`config.mk`:
```
export PLATFORM = ihp-sg13g2
export DESIGN_NAME = fir_decim_buffer_flat
export DESIGN_NICKNAME = d
export VERILOG_FILES = /design/src/rtl/fir_pkg.sv /design/src/rtl/fir_decim_buffer_if.sv /design/src/rtl/fir_decim_buffer_sync_fifo.sv /design/src/rtl/fir_decim_buffer.sv /design/src/flat_wrapper.sv
export SDC_FILE = /design/constraint.sdc
export NUM_CORES = 1
export LEC_CHECK = 0
export ABC_CLOCK_PERIOD_IN_PS = 3170
export BUFFER_PORTS_ARGS = -buffer_cell sg13g2_buf_2
export CAP_MARGIN = 0
export CELL_PAD_IN_SITES_DETAIL_PLACEMENT = 1
export CELL_PAD_IN_SITES_GLOBAL_PLACEMENT = 1
export CORE_MARGIN = 22
export CORE_UTILIZATION = 42
export DETAILED_ROUTE_END_ITERATION = 8
export HOLD_SLACK_MARGIN = 0.03
export PLACE_DENSITY = 0.71
export REMOVE_ABC_BUFFERS = 1
export SYNTH_ARGS = -nofsm -noshare
export SYNTH_HDL_FRONTEND = slang
export SYNTH_SLANG_ARGS = --single-unit
```
`constraint.sdc`:
```
create_clock -name clk -period 3.17 [get_ports clk]
set_input_delay 0.7925 -clock clk [delete_from_list [all_inputs] [get_ports clk]]
set_output_delay 0.7925 -clock clk [all_outputs]
set_load 0.1 [all_outputs]
```
`src/rtl/fir_pkg.sv`:
```
// Shared definitions for the FIR output path.
// Provides the FIR sample width, default parameter values for the decimating
// output buffer, and sat_round(), which rounds half-up, shifts and clamps.
package fir_pkg;

    localparam int SAMPLE_W = 16;

    localparam int DEF_M     = 4;
    localparam int DEF_SHIFT = 4;
    localparam int DEF_OUT_W = 12;
    localparam int DEF_DEPTH = 8;

    localparam logic signed [SAMPLE_W:0] WIDE_ONE = {{SAMPLE_W{1'b0}}, 1'b1};

    // One guard bit above SAMPLE_W so the rounding bias cannot wrap.
    // The result is clamped to out_w bits. It is returned sign-extended to
    // SAMPLE_W, so the caller keeps only the low out_w bits.
    function automatic logic signed [SAMPLE_W-1:0] sat_round(
        input logic signed [SAMPLE_W-1:0] y,
        input int                         shift,
        input int                         out_w
    );
        logic signed [SAMPLE_W:0] bias;
        logic signed [SAMPLE_W:0] t;
        logic signed [SAMPLE_W:0] s;
        logic signed [SAMPLE_W:0] hi;
        logic signed [SAMPLE_W:0] lo;
        bias = '0;
        if (shift > 0) bias = WIDE_ONE <<< (shift - 1);
        t  = {y[SAMPLE_W-1], y} + bias;
        s  = t >>> shift;
        hi = (WIDE_ONE <<< (out_w - 1)) - WIDE_ONE;
        lo = -(WIDE_ONE <<< (out_w - 1));
        if (s > hi)      s = hi;
        else if (s < lo) s = lo;
        return s[SAMPLE_W-1:0];
    endfunction

endpackage

```
`src/rtl/fir_decim_buffer_if.sv`:
```
// Output stream of the decimating buffer (valid/ready, show-ahead data).
//   out_data  : signed head-of-FIFO sample (W bits)
//   out_valid : FIFO holds at least one sample
//   out_ready : consumer takes out_data this cycle
// The master modport is the buffer. The slave modport is the framer or DMA.
interface fir_decim_buffer_if
    import fir_pkg::*;
#(
    parameter int W = DEF_OUT_W
);
    logic signed [W-1:0] out_data;
    logic                out_valid;
    logic                out_ready;

    modport master (output out_data, output out_valid, input out_ready);
    modport slave  (input out_data, input out_valid, output out_ready);
endinterface

```
`src/rtl/fir_decim_buffer_sync_fifo.sv`:
```
// Synchronous show-ahead FIFO.
// Ports:
//   clk, rst_p : clock and asynchronous active-high reset
//   push/wdata : write request and data. A push when full is ignored unless
//                a pop happens on the same edge.
//   pop        : read request. A pop when empty is ignored.
//   rdata      : registered head entry. It holds its value while empty.
//   full/empty : status flags
//   level      : occupancy, 0..DEPTH
module sync_fifo #(
    parameter int DEPTH = 8,
    parameter int WIDTH = 12
) (
    input  logic                     clk,
    input  logic                     rst_p,
    input  logic                     push,
    input  logic                     pop,
    input  logic [WIDTH-1:0]         wdata,
    output logic [WIDTH-1:0]         rdata,
    output logic                     full,
    output logic                     empty,
    output logic [$clog2(DEPTH):0]   level
);
    localparam int AW = $clog2(DEPTH);

    logic [WIDTH-1:0] mem [DEPTH];
    logic [AW-1:0]    rd_ptr;
    logic [AW-1:0]    wr_ptr;
    logic [AW:0]      count;
    logic [AW:0]      count_nxt;
    logic [WIDTH-1:0] head_q;
    logic             do_push;
    logic             do_pop;

    assign full    = (count == (AW+1)'(DEPTH));
    assign empty   = (count == '0);
    assign do_pop  = pop & ~empty;
    assign do_push = push & (~full | do_pop);
    assign level   = count;
    assign rdata   = head_q;

    // NOTE: every variable written in always_comb gets a default first,
    // so no path leaves it unassigned and no latch is inferred.
    always_comb begin
        count_nxt = count;
        if (do_push && !do_pop)      count_nxt = count + (AW+1)'(1);
        else if (!do_push && do_pop) count_nxt = count - (AW+1)'(1);
    end

    // NOTE: the storage array is not reset. Only the pointers and count are
    // reset, and they alone decide which entries are valid. Keeping reset
    // off the array lets it map onto plain RAM or flops without reset.
    always_ff @(posedge clk) begin
        if (do_push) mem[wr_ptr] <= wdata;
    end

    // NOTE: sequential state is written with non-blocking assignments only,
    // so every register samples the pre-edge values of the others.
    always_ff @(posedge clk or posedge rst_p) begin
        if (rst_p) begin
            rd_ptr <= '0;
            wr_ptr <= '0;
            count  <= '0;
            head_q <= '0;
        end else begin
            count <= count_nxt;
            if (do_push) wr_ptr <= wr_ptr + AW'(1);
            if (do_pop)  rd_ptr <= rd_ptr + AW'(1);
            // The head register follows the entry behind the one being popped.
            // That entry comes from memory when it already exists. It comes
            // straight from wdata when the FIFO is about to become empty, or
            // when the FIFO is already empty.
            if (do_pop) begin
                if (count > (AW+1)'(1)) head_q <= mem[rd_ptr + AW'(1)];
                else if (do_push)       head_q <= wdata;
            end else if (do_push && empty) begin
                head_q <= wdata;
            end
        end
    end

endmodule

```
`src/rtl/fir_decim_buffer.sv`:
```
// Decimating output buffer behind the 21-tap FIR stage.
// It keeps 1 of every M valid samples, rounds half-up, shifts right by SHIFT,
// saturates to OUT_W bits, and queues the results in a DEPTH-entry FIFO.
// Ports:
//   clk, rst_p : clock and asynchronous active-high reset
//   y_in       : signed FIR output sample
//   y_valid    : y_in valid. The FIR stage cannot be back-pressured.
//   out_if     : valid/ready stream of OUT_W-bit results (master side)
//   level      : FIFO occupancy
//   ovf        : sticky, set when a kept sample is lost to a full FIFO
//   clr_ovf    : synchronous clear of ovf. A new overflow on the same edge wins.
module fir_decim_buffer
    import fir_pkg::*;
#(
    parameter int M     = DEF_M,
    parameter int SHIFT = DEF_SHIFT,
    parameter int OUT_W = DEF_OUT_W,
    parameter int DEPTH = DEF_DEPTH
) (
    input  logic                        clk,
    input  logic                        rst_p,
    input  logic signed [SAMPLE_W-1:0]  y_in,
    input  logic                        y_valid,
    fir_decim_buffer_if.master          out_if,
    output logic [$clog2(DEPTH):0]      level,
    output logic                        ovf,
    input  logic                        clr_ovf
);
    localparam int PH_W = (M > 1) ? $clog2(M) : 1;

    logic [PH_W-1:0]            phase;
    logic                       keep;
    logic signed [SAMPLE_W-1:0] scaled_full;
    logic                       scale_valid;
    logic signed [OUT_W-1:0]    scale_data;
    logic                       fifo_full;
    logic                       fifo_empty;
    logic                       pop;
    logic                       drop;

    // Phase 0 is the kept slot, so the first valid sample after reset is kept.
    assign keep        = y_valid && (phase == '0);
    assign scaled_full = sat_round(y_in, SHIFT, OUT_W);

    // sat_round already clamped to OUT_W, so the upper bits only repeat the sign.
    if (OUT_W < SAMPLE_W) begin : g_trunc
        logic unused_hi;
        assign unused_hi = ^scaled_full[SAMPLE_W-1:OUT_W];
    end

    always_ff @(posedge clk or posedge rst_p) begin
        if (rst_p) begin
            phase <= '0;
        end else if (y_valid) begin
            phase <= (phase == PH_W'(M - 1)) ? '0 : phase + PH_W'(1);
        end
    end

    always_ff @(posedge clk or posedge rst_p) begin
        if (rst_p) begin
            scale_valid <= 1'b0;
            scale_data  <= '0;
        end else begin
            scale_valid <= keep;
            if (keep) scale_data <= scaled_full[OUT_W-1:0];
        end
    end

    assign pop  = ~fifo_empty & out_if.out_ready;
    // When the FIFO is full, a push still fits if the head leaves on the same edge.
    assign drop = scale_valid & fifo_full & ~pop;

    sync_fifo #(
        .DEPTH (DEPTH),
        .WIDTH (OUT_W)
    ) u_fifo (
        .clk   (clk),
        .rst_p (rst_p),
        .push  (scale_valid),
        .pop   (pop),
        .wdata (scale_data),
        .rdata (out_if.out_data),
        .full  (fifo_full),
        .empty (fifo_empty),
        .level (level)
    );

    assign out_if.out_valid = ~fifo_empty;

    always_ff @(posedge clk or posedge rst_p) begin
        if (rst_p)        ovf <= 1'b0;
        else if (drop)    ovf <= 1'b1;
        else if (clr_ovf) ovf <= 1'b0;
    end

endmodule

```
`src/flat_wrapper.sv`:
```
// flat-port wrapper written by rule: the top's interface ports become plain ports
module fir_decim_buffer_flat import fir_pkg::*;
#(
    parameter int M     = DEF_M,
    parameter int SHIFT = DEF_SHIFT,
    parameter int OUT_W = DEF_OUT_W,
    parameter int DEPTH = DEF_DEPTH
)
  (clk, rst_p, y_in, y_valid, level, ovf, clr_ovf, out_if_out_data, out_if_out_valid, out_if_out_ready);
  fir_decim_buffer_if #(.W(12)) out_if_i ();
  input  logic clk;
  input  logic rst_p;
  input  logic signed [SAMPLE_W-1:0] y_in;
  input  logic y_valid;
  output logic [$clog2(DEPTH):0] level;
  output logic ovf;
  input  logic clr_ovf;
  output wire logic [$bits(out_if_i.out_data)-1:0] out_if_out_data;
  output wire logic [$bits(out_if_i.out_valid)-1:0] out_if_out_valid;
  input wire logic [$bits(out_if_i.out_ready)-1:0] out_if_out_ready;
  assign out_if_out_data = out_if_i.out_data;
  assign out_if_out_valid = out_if_i.out_valid;
  assign out_if_i.out_ready = out_if_out_ready;
  fir_decim_buffer #(.M(M), .SHIFT(SHIFT), .OUT_W(OUT_W), .DEPTH(DEPTH)) u_core (.clk(clk), .rst_p(rst_p), .y_in(y_in), .y_valid(y_valid), .out_if(out_if_i), .level(level), .ovf(ovf), .clr_ovf(clr_ovf));
endmodule
```
==> impl_results.md, run 1 <==
- Final core occ: 0.508
- Synth Area per Inst: 21.1 sq um
- Worst Clk Skew: ~0.0078 ns
- CP Class: reg2out
- Worst Tran Pin Value: 0.573 ns
- Synth warnings: 1
- Post-synth cell types: 34
- Metal2 wire length: 13700 microns
- Core Area: between 0.02 and 0.03 sq mm
- Reg2reg end: u_core.u_fifo.mem[1][10]$_DFFE_PP_
- Detailed Route Iter0 Violations: approximately 250
- Placement Setup Slack: about 0.93 ns
- Skew-Pair Late Insertion Delay: 0.37 ns
- Sequential area share after synthesis: 0.543
- Status: complete, but fails checks
- Cts hold-fix bufs: 0
- CTS tree: done
- IO Port Bufs: 35
- Well Taps: 0
- Post-CTS setup buffer count: 0
- FP Rows: 44
- Hpwl dp: around 17000 microns
- RSZ-0062 raised after global routing: false
- Initial Util: 0.429
- Mapped Cells: between 500 and 600
- Pin count of the biggest net entering global routing: 17
- Ant. Diodes: 0
- Worst r2r src: u_core.u_fifo.level[3]$_DFFE_PP0P_
- Worst R2R Path Depth: 6
- Final worst slack: between 1 and 1.5 ns
- # DRC: 0
- CTS H-Tree Depth: 5
- Number of global-route vias before repair: 5101
- Gpl congestion: around 0.5
- Ranking of synthesized cells by area: dfrbpq_1 54%, mux2_1 17%, a21oi_1 2.6%
- Antenna violations before repair: 0
- Final net count: 778
- Hold depth: 1
- Most frequent cells in the layout: 134 x dfrbpq_1, 115 x mux2_1, 96 x tiehi, 52 x buf_1, 38 x buf_2
- Worst Hold End: u_core.phase[0]$_DFFE_PP0P_
- Die ar.: roughly 0.046 sq mm
- Crit path time final: about 2.0 ns
- Synth Register Bits: 134
- Synth top area share: 0.543
- R2R Setup Slk: 1.42 ns
- CTS resizes: 0
- Layout area overhead: 18.5%
- Drt pass-1 iters: 5
- CTS root buffer: buf_8
- Post-synthesis cell area: between 0.01 and 0.015 sq mm
- Avg WL per Cell: about 32 microns
- CP arrival: 1.21 ns
- Violated checks: max-fanout violations
- Peak VDD IR: 6.65 mV
- Yosys top cell by area: dfrbpq_1
- CP Capture Type: output pin
- Leak: slightly below 0.9 uW
- Routed vias/inst: ~6.1
- Commonest non-fill, non-tap cell in the layout: dfrbpq_1
- IO Pins: 39
- Startpoint Class: flop
- First-pass GRT wire length: approximately 38000 microns
- Hold Path Class: reg2reg
- Vias post-DR: around 4600
- Total track usage: 0.0741
- Num CTS Buffers: just under 50
- Metal3 wire len: ~11000 microns
- Fmax: roughly 500 MHz
- Final Cycle Share: 0.633
- WP data required: between 2 and 2.5 ns
- Antenna Nets Post-Route: 0
- Hold Vio Cnt, Final: 0
- Worst-path maximum fanout: 8
- Total grt overflow: 0
- # Max-Cap Violations: 0
- Ratio of cells with drive above 1 in the final layout: 0.126
- Slew Limit Fails: 0
- Pins over their fanout limit: 1
- CTS sink cnt: about 130
- Setup_tns: 0 ns
- Pwr per Cell Area: 541 mW/mm^2
- Worst hold slack: approximately 0.3 ns
- Worst-path clk slew: approximately 0.030 ns
- Metal4 wire length: around 120 microns
- Die H: about 210 microns
- Worst slew margin: 0.771
- Die X-Extent: between 200 and 250 microns
- Final count of negative-setup-slack endpoints: 0
- Routed Wire Length: roughly 24000 microns
- Hold_sp: u_core.phase[0]$_DFFE_PP0P_
- CTS max path bufs: 3
## worst max-delay path: stages (launching register included)
cell and delay, ns:
dfrbpq_1 0.17, buf_1 0.15, nor4_2 0.25, inv_1 0.07, buf_2 0.20
## power breakdown
group / internal [uW] / switching [uW]
clock: 1500 / 636
sequential: 3320 / 335
combinational: 836 / 1110
total: 5660 / 2080
## stage by stage
step           area [sq um]  std cells  power, uW
6_report              14300        761       7740
5_1_grt               14300        761       8080
4_1_cts               14300        761       7780
3_5_place_dp          12800        706       5620
3_3_place_gp          12800        706       5530
2_1_floorplan         12100        616       5000
## cells in the mapped netlist (all sizes together)
| cell type | instances |
|---|---|
| nand3b | 2 |
| tiehi | 1 |
| a21oi | 36 |
| a221oi | 1 |
| a22oi | 19 |
| inv | 30 |
| xor2 | 3 |
| nor4 | 10 |
| mux2 | 115 |
| or4 | 5 |
| or2 | 1 |
| and2 | 2 |
| nand4 | 3 |
| nand2b | 16 |
| nor3 | 8 |
| xnor2 | 12 |
| mux4 | 6 |
| dfrbpq | 134 |
| nor2 | 23 |
| buf | 51 |
| nor2b | 15 |
| nand3 | 17 |
| a21o | 3 |
| nand2 | 24 |
| o21ai | 33 |
| and3 | 2 |
## registers in the layout, indices dropped and copies added, names as in the netlist, 2 cells and up
| signal | count |
|---|---|
| u_core.u_fifo.rdata | 12 |
| u_core.u_fifo.rd_ptr | 3 |
| u_core.phase | 2 |
| u_core.u_fifo.level | 4 |
| u_core.u_fifo.mem | 96 |
| u_core.u_fifo.wr_ptr | 3 |
| u_core.scale_data | 12 |
## how the worst max path moves through the flow
stage / from / to / slack [ns]
after CTS: u_core.u_fifo.level[3]$_DFFE_PP0P_ / out_if_out_valid / 1.13
after global placement: out_if_out_ready / u_core.u_fifo.mem[1][3]$_DFFE_PP_ / 0.95
after detailed placement: y_in[4] / u_core.scale_data[4]$_DFFE_PP0P_ / 0.93
final: u_core.u_fifo.level[3]$_DFFE_PP0P_ / out_if_out_valid / 1.16
after global routing: u_core.u_fifo.level[3]$_DFFE_PP0P_ / out_if_out_valid / 1.05
after floorplan: y_valid / u_core.scale_data[4]$_DFFE_PP0P_ / 1.27
## layout make-up
class                           instances  area, sq um
Clock buffer                           49         1500
Tie cell                               96          697
Fill cell                            1759        13900
Inverter                               30          163
Timing Repair Buffer                   90          722
Sequential cell                       134         6560
Clock inverter                          6         32.7
Multi-Input combinational cell        356         4640
## metal layers
layer | part of all wire | track usage | vias to the layer above
Metal2 | 0.56 | 0.195 | 2203
Metal4 | 0.0048 | 0.000197 | 5
Metal1 | - | - | 2399
Metal3 | 0.43 | 0.111 | 36
Metal5 | 0.00082 | 0 | -
## logic make-up (layout without fill, tap and decap cells)
logic type / count (synthesis) / after routing / synth area share
flip-flops: 134 / 134 / 0.543
multiplexers: 121 / 121 / 0.192
buffers and inverters: 81 / 175 / 0.0728
AO/OA/AOI/OAI: 92 / 92 / 0.0738
other: 1 / 96 / 0.000600
AND/OR/NAND/NOR: 128 / 128 / 0.100
XOR/XNOR: 15 / 15 / 0.0180
No activity file was read; power rests on OpenSTA's default activity.
==> inputs of run 2 (changes only) <==
--- a/config.mk
+++ b/config.mk
@@ -5,7 +5,7 @@
 export SDC_FILE = /design/constraint.sdc
 export NUM_CORES = 1
 export LEC_CHECK = 0
-export ABC_CLOCK_PERIOD_IN_PS = 3170
+export ABC_CLOCK_PERIOD_IN_PS = 2100
 export BUFFER_PORTS_ARGS = -buffer_cell sg13g2_buf_2
 export CAP_MARGIN = 0
 export CELL_PAD_IN_SITES_DETAIL_PLACEMENT = 1
==> constraint.sdc (replaced) <==
create_clock -name clk -period 2.1 [get_ports clk]
set_input_delay 0.525 -clock clk [delete_from_list [all_inputs] [get_ports clk]]
set_output_delay 0.525 -clock clk [all_outputs]
set_load 0.1 [all_outputs]
==> run 2 against run 1 <==
Against the previous run:
- via count is 0.82% lower
- the run still ends with max-fanout violations unresolved
- first-iteration DRC count down 26%
- clock skew shrank 0.00091 ns
- global-route usage fell by 0.13 points
- largest power group unchanged
==> impl_results.md, run 2 (synthesized netlist as in run 1, its figures left out) <==
- Detailed Route Iter0 Violations: 183 (-26%)
- CP Capture Type: output pin
- Max stage delay on crit path: 0.27 ns (+0.02 ns)
- Slew Limit Fails: 0 (unchanged)
- IO Port Bufs: 35 (unchanged)
- Worst Tran Pin Value: 0.431 ns (-0.142 ns)
- Fillers: 1784 (+1.4%)
- Max FFs per register: 96 (unchanged)
- Commonest non-fill, non-tap cell in the layout: dfrbpq_1
- Hold Path Class: reg2reg
- CTS H-Tree Depth: 5 (unchanged)
- Gpl congestion: 0.499 (+0.75%)
- Violated checks: max-fanout violations
- Startpoint Class: flop
- Hold depth: 1 (unchanged)
- Status: complete, but fails checks
- IO Pins: 39 (unchanged)
- Ant. Diodes: 0 (unchanged)
- CTS tree: done
- Pins over their fanout limit: 1 (unchanged)
- Ratio of cells with drive above 1 in the final layout: 0.133 (+0.00649)
- CP Class: reg2out
- Final count of negative-setup-slack endpoints: 0 (unchanged)
- Antenna Nets Post-Route: 0 (unchanged)
- DP Cell Count: 714 (+1.1%)
- CTS root buffer: buf_8
- Number of global-route vias before repair: 5080 (-0.41%)
- Metal2 wire length: 13100 microns (-4.3%)
- Cts hold-fix bufs: 0 (unchanged)
- Routed vias/inst: 5.99 (-1.9%)
- FP Rows: 44 (unchanged)
- Top reg by flops: u_core.u_fifo.mem
- Metal4 wire length: 290 microns (+150%)
- Max Used Layer: Metal4
- Num CTS Buffers: 49 (unchanged)
- Final net count: 786 (+1.0%)
- Placement Setup Slack: 0.272 ns (-0.663 ns)
- Drt pass-1 iters: 4 (-1)
- Avg WL per Cell: 30.8 microns (-3.8%)
- Worst R2R Path Depth: 6 (unchanged)
- Setup_tns: 0 ns (unchanged)
- Vias post-DR: 4605 (-0.82%)
- Post-CTS setup buffer count: 0 (unchanged)
- Worst Clk Skew: 0.00688 ns (-0.000909 ns)
- Sequential cell area: 0.00656 sq mm (unchanged)
- Peak VDD IR: 7.76 mV (+17%)
- Pin count of the biggest net entering global routing: 17 (unchanged)
- Worst-path clk slew: 0.03 ns (about the same)
- Routed Wire Length: 23700 microns (-2.7%)
- Skew-Pair Late Insertion Delay: 0.37 ns (about the same)
- CP bufs+invs: 3 (unchanged)
- Total grt overflow: 0 (unchanged)
- Crit path cell chain: buf_1, nor4_2, inv_1, buf_2
- Fmax: around 560 MHz
- CTS max path bufs: 3 (unchanged)
- Most frequent cells in the layout: 134 x dfrbpq_1, 115 x mux2_1, 96 x tiehi, 54 x buf_1, 42 x buf_2
- Crit path time final: roughly 1.8 ns
- CTS sink cnt: 134 (unchanged)
- Initial Util: 0.429 (unchanged)
- Hpwl dp: 16900 microns (-1.8%)
- Finished Layout Cells: 769 (+1.1%)
- Pwr per Cell Area: 810 mW/mm^2 (+50%)
- Metal3 wire len: 10300 microns (-2.2%)
- Die ar.: 0.0456 sq mm (unchanged)
- Worst hold slack: 0.277 ns (-0.0156 ns)
- Die H: 214 microns (unchanged)
- Layout area overhead: 19.2%
- RSZ-0062 raised after global routing: false
- CP arrival: 1.27 ns (+0.06 ns)
- First-pass GRT wire length: 37200 microns (-1.1%)
- Final worst slack: 0.302 ns (-0.862 ns)
- WP data required: 1.57 ns (-0.81 ns)
- Worst-path maximum fanout: 8 (unchanged)
- # DRC: 0 (unchanged)
- Well Taps: 0 (unchanged)
- Antenna violations before repair: 0 (unchanged)
- Hold Vio Cnt, Final: 0 (unchanged)
- Worst slew margin: 0.828 (+0.0566)
- Critical Path Stages: 4 (unchanged)
- Core Area: 0.0282 sq mm (unchanged)
- Die X-Extent: 214 microns (unchanged)
- Total track usage: 0.0728 (-0.00133)
- Overall Power: 11700 uW (+51%)
- Multi-input logic area: 0.00464 sq mm (unchanged)
- CTS resizes: 0 (unchanged)
- Leak: 0.888 uW (-0.75%)
- Crit-path slowest cell: nor4_2
- Top cell family by delay on the critical path: buffers and inverters
- # Max-Cap Violations: 0 (unchanged)
- Final Cycle Share: 0.856
run 2: layer usage:
| layer | vias to the layer above | GRT usage |
|---|---|---|
| Metal1 | 2408 | - |
| Metal2 | 2153 | 0.185 |
| Metal3 | 44 | 0.114 |
| Metal4 | 0 | 0.000295 |
| Metal5 | - | 0 |
run 2: worst reg2reg max path, stage by stage (launching register included):
cell      delay [ns]
dfrbpq_1        0.22
nor4_2          0.23
a21oi_2         0.17
nand3_1         0.08
buf_1           0.24
buf_1           0.26
mux2_1          0.22
run 2: cell type report:
| cell class | instances | area share |
|---|---|---|
| inverters | 30 | 0.0113 |
| tie cells | 96 | 0.0484 |
| clock buffers | 49 | 0.104 |
| clock inverters | 6 | 0.00227 |
| flip-flops and latches | 134 | 0.456 |
| multi-input cells | 356 | 0.322 |
| repair buffers | 98 | 0.0563 |
run 2: per-stage QoR:
step            util  cell area [sq um]
3_5_place_dp   0.457              12900
4_1_cts        0.511              14400
2_1_floorplan      -              12100
6_report       0.511              14400
5_1_grt        0.511              14400
3_3_place_gp   0.457              12900
run 2: power by group:
group / switching [uW] / internal [uW]
sequential: 472 / 5020
combinational: 1680 / 1280
clock: 958 / 2260
run 2: worst paths after layout:
path                                               startpoint  slack, ns                            endpoint
hold reg to reg                   u_core.phase[1]$_DFFE_PP0P_       0.28         u_core.phase[1]$_DFFE_PP0P_
setup / recovery           u_core.u_fifo.level[2]$_DFFE_PP0P_       0.30                    out_if_out_valid
max in group asynchronous                               rst_p       1.07  u_core.u_fifo.rdata[7]$_DFFE_PP0P_
setup reg to reg           u_core.u_fifo.level[0]$_DFFE_PP0P_       0.57   u_core.u_fifo.mem[4][9]$_DFFE_PP_
hold / removal                    u_core.phase[1]$_DFFE_PP0P_       0.28         u_core.phase[1]$_DFFE_PP0P_
min in group asynchronous                               rst_p       0.55  u_core.u_fifo.rdata[5]$_DFFE_PP0P_
==> inputs of run 3 (changes only) <==
--- a/config.mk
+++ b/config.mk
@@ -10,6 +10,7 @@
 export CAP_MARGIN = 0
 export CELL_PAD_IN_SITES_DETAIL_PLACEMENT = 1
 export CELL_PAD_IN_SITES_GLOBAL_PLACEMENT = 1
+export CORE_ASPECT_RATIO = 1.1
 export CORE_MARGIN = 22
 export CORE_UTILIZATION = 42
 export DETAILED_ROUTE_END_ITERATION = 8
==> run 3 against run 2 <==
Against the previous run:
- the flow still finishes with violations (max-fanout violations)
- core utilization is 0.28 points higher
- clock-buffer cell count stayed put
- design area hardly changed
- largest power group unchanged
==> impl_results.md, run 3 (synthesized netlist as in run 1, its figures left out) <==
- Top reg by flops: u_core.u_fifo.mem
- CTS max path bufs: 3 (unchanged)
- First-pass GRT wire length: 37300 microns (+0.23%)
- Antenna violations before repair: 0 (unchanged)
- Pin count of the biggest net entering global routing: 17 (unchanged)
- Final net count: 789 (+0.38%)
- Vias post-DR: 4616 (+0.24%)
- Drt pass-1 iters: 4 (unchanged)
- Peak VDD IR: 7.01 mV (-9.7%)
- Fillers: 1789 (+0.28%)
- Max stage delay on crit path: 0.23 ns (-0.04 ns)
- Die ar.: 0.0457 sq mm (about the same)
- Hold Vio Cnt, Final: 0 (unchanged)
- Reg2reg end: u_core.u_fifo.rdata[5]$_DFFE_PP0P_
- Crit path cell chain: buf_1, nor4_2, inv_1, buf_2
- Num CTS Buffers: 49 (unchanged)
- Final count of negative-setup-slack endpoints: 0 (unchanged)
- Design area: 0.0144 sq mm (about the same)
- CTS H-Tree Depth: 5 (unchanged)
- Cts hold-fix bufs: 0 (unchanged)
- Origin of the worst setup path: u_core.u_fifo.level[3]$_DFFE_PP0P_
- Finished Layout Cells: 772 (+0.39%)
- Placed Area: 0.0129 sq mm (about the same)
- FP Rows: 46 (+4.5%)
- Final Cycle Share: 0.854 (-0.00244)
- Crit-path slowest cell: dfrbpq_1
- Max FFs per register: 96 (unchanged)
- Hold Path Class: reg2reg
- Worst-path maximum fanout: 7 (-1)
- Gpl congestion: 0.492 (-1.3%)
- Top cell family by delay on the critical path: buffers and inverters
- Fmax: 558 MHz (+0.29%)
- Total grt overflow: 0 (unchanged)
- CP arrival: 1.27 ns (about the same)
- Hpwl dp: 17400 microns (+2.5%)
- Crit path time final: 1.79 ns (-0.00512 ns)
- Worst r2r src: u_core.u_fifo.rd_ptr[1]$_DFFE_PP0P_
- Skew-Pair Late Insertion Delay: 0.37 ns (about the same)
- Setup_tns: 0 ns (unchanged)
- CTS root buffer: buf_8
- Worst Tran Pin Value: 0.479 ns (+0.0473 ns)
- Avg WL per Cell: 31.3 microns (+1.6%)
- Multi-input logic area: 0.00464 sq mm (unchanged)
- Status: complete, but fails checks
- Leak: 0.875 uW (-1.5%)
- IO Port Bufs: 35 (unchanged)
- Worst slew margin: 0.809 (-0.0189)
- Pwr per Cell Area: 809 mW/mm^2 (-0.16%)
- CP Capture Type: output pin
- Ratio of cells with drive above 1 in the final layout: 0.127 (-0.00570)
- Number of global-route vias before repair: 5066 (-0.28%)
- Most frequent cells in the layout: 134 x dfrbpq_1, 115 x mux2_1, 96 x tiehi, 61 x buf_1, 39 x buf_2
- Sequential cell area: 0.00656 sq mm (unchanged)
- Critical path destination: out_if_out_valid
- CTS tree: done
- # DRC: 0 (unchanged)
- CTS sink cnt: 134 (unchanged)
- # Max-Cap Violations: 0 (unchanged)
- Final core occ: 0.514 (+0.00284)
- Layout area overhead: 19.3% (about the same)
- CTS resizes: 0 (unchanged)
- Worst R2R Path Depth: 6 (unchanged)
- Ant. Diodes: 0 (unchanged)
- Die X-Extent: 206 microns (-3.7%)
- Violated checks: max-fanout violations
- Total track usage: 0.0731 (+0.000302)
- CP bufs+invs: 3 (unchanged)
- Routed vias/inst: 5.98 (-0.15%)
- Slew Limit Fails: 0 (unchanged)
- Critical Path Stages: 4 (unchanged)
- Detailed Route Iter0 Violations: 221 (+21%)
- Well Taps: 0 (unchanged)
- RSZ-0062 raised after global routing: false
- DP Cell Count: 717 (+0.42%)
- Core Area: 0.0280 sq mm (-0.49%)
- WP data required: 1.57 ns (about the same)
- CP Class: reg2out
- Worst Clk Skew: 0.00858 ns (+0.00170 ns)
- IO Pins: 39 (unchanged)
- Worst-path clk slew: 0.02 ns (about the same)
- Startpoint Class: flop
- Antenna Nets Post-Route: 0 (unchanged)
- Post-CTS setup buffer count: 0 (unchanged)
- Pins over their fanout limit: 1 (unchanged)
- R2R Setup Slk: 0.56 ns (about the same)
- Die H: 222 microns (+3.9%)
- Commonest non-fill, non-tap cell in the layout: dfrbpq_1
- Initial Util: 0.431 (+0.00211)
- Routed Wire Length: 24200 microns (+2.0%)
## run 3: cell count changes in the layout (fill, tap and decap cells not counted), sizes merged
cell	change
buf	+3
## run 3: worst min path at each step
stage                                startpoint                     endpoint  slack [ns]  depth (start not counted)
CTS                                     clr_ovf       u_core.ovf$_DFFE_PP0P_        0.27                          2
global placement    u_core.phase[0]$_DFFE_PP0P_  u_core.phase[0]$_DFFE_PP0P_        0.27                          1
finish              u_core.phase[0]$_DFFE_PP0P_  u_core.phase[0]$_DFFE_PP0P_        0.29                          1
floorplan           u_core.phase[0]$_DFFE_PP0P_  u_core.phase[0]$_DFFE_PP0P_        0.26                          1
global route                            clr_ovf       u_core.ovf$_DFFE_PP0P_        0.26                          2
detailed placement  u_core.phase[1]$_DFFE_PP0P_  u_core.phase[1]$_DFFE_PP0P_        0.28                          1
## run 3: layout make-up
| type | instances | area share |
|---|---|---|
| flip-flops and latches | 134 | 0.455 |
| clock inverters | 6 | 0.00227 |
| inverters | 30 | 0.0113 |
| multi-input cells | 356 | 0.322 |
| repair buffers | 101 | 0.0569 |
| clock buffers | 49 | 0.104 |
| tie cells | 96 | 0.0483 |
## run 3: per-stage QoR
stage	hold WS (ns)	setup WS, ns	total power (uW)
after global routing	0.258	0.186	12200
after global placement	0.270	0.390	8350
after floorplan	0.259	0.362	7540
final	0.285	0.307	11700
after CTS	0.268	0.252	11700
after detailed placement	0.282	0.342	8480
## run 3: report_power, final
| group | internal [uW] | switching [uW] | total [uW] |
|---|---|---|---|
| clock | 2260 | 929 | 3190 |
| combinational | 1280 | 1700 | 2980 |
| sequential | 5020 | 476 | 5490 |
## run 3: worst reg2reg max path, stage delays in order (launching register included)
cell and delay, ns:
dfrbpq_1 0.29, buf_1 0.25, buf_1 0.26, buf_1 0.20
a21oi_1 0.11, mux4_1 0.21, o21ai_1 0.09
## run 3: metal layers
metal,wire [microns],vias up,global-route usage
Metal3,10300,57,0.111
Metal2,13400,2150,0.189
Metal1,-,2409,-
Metal4,499,0,0.00206
Metal5,0,-,0
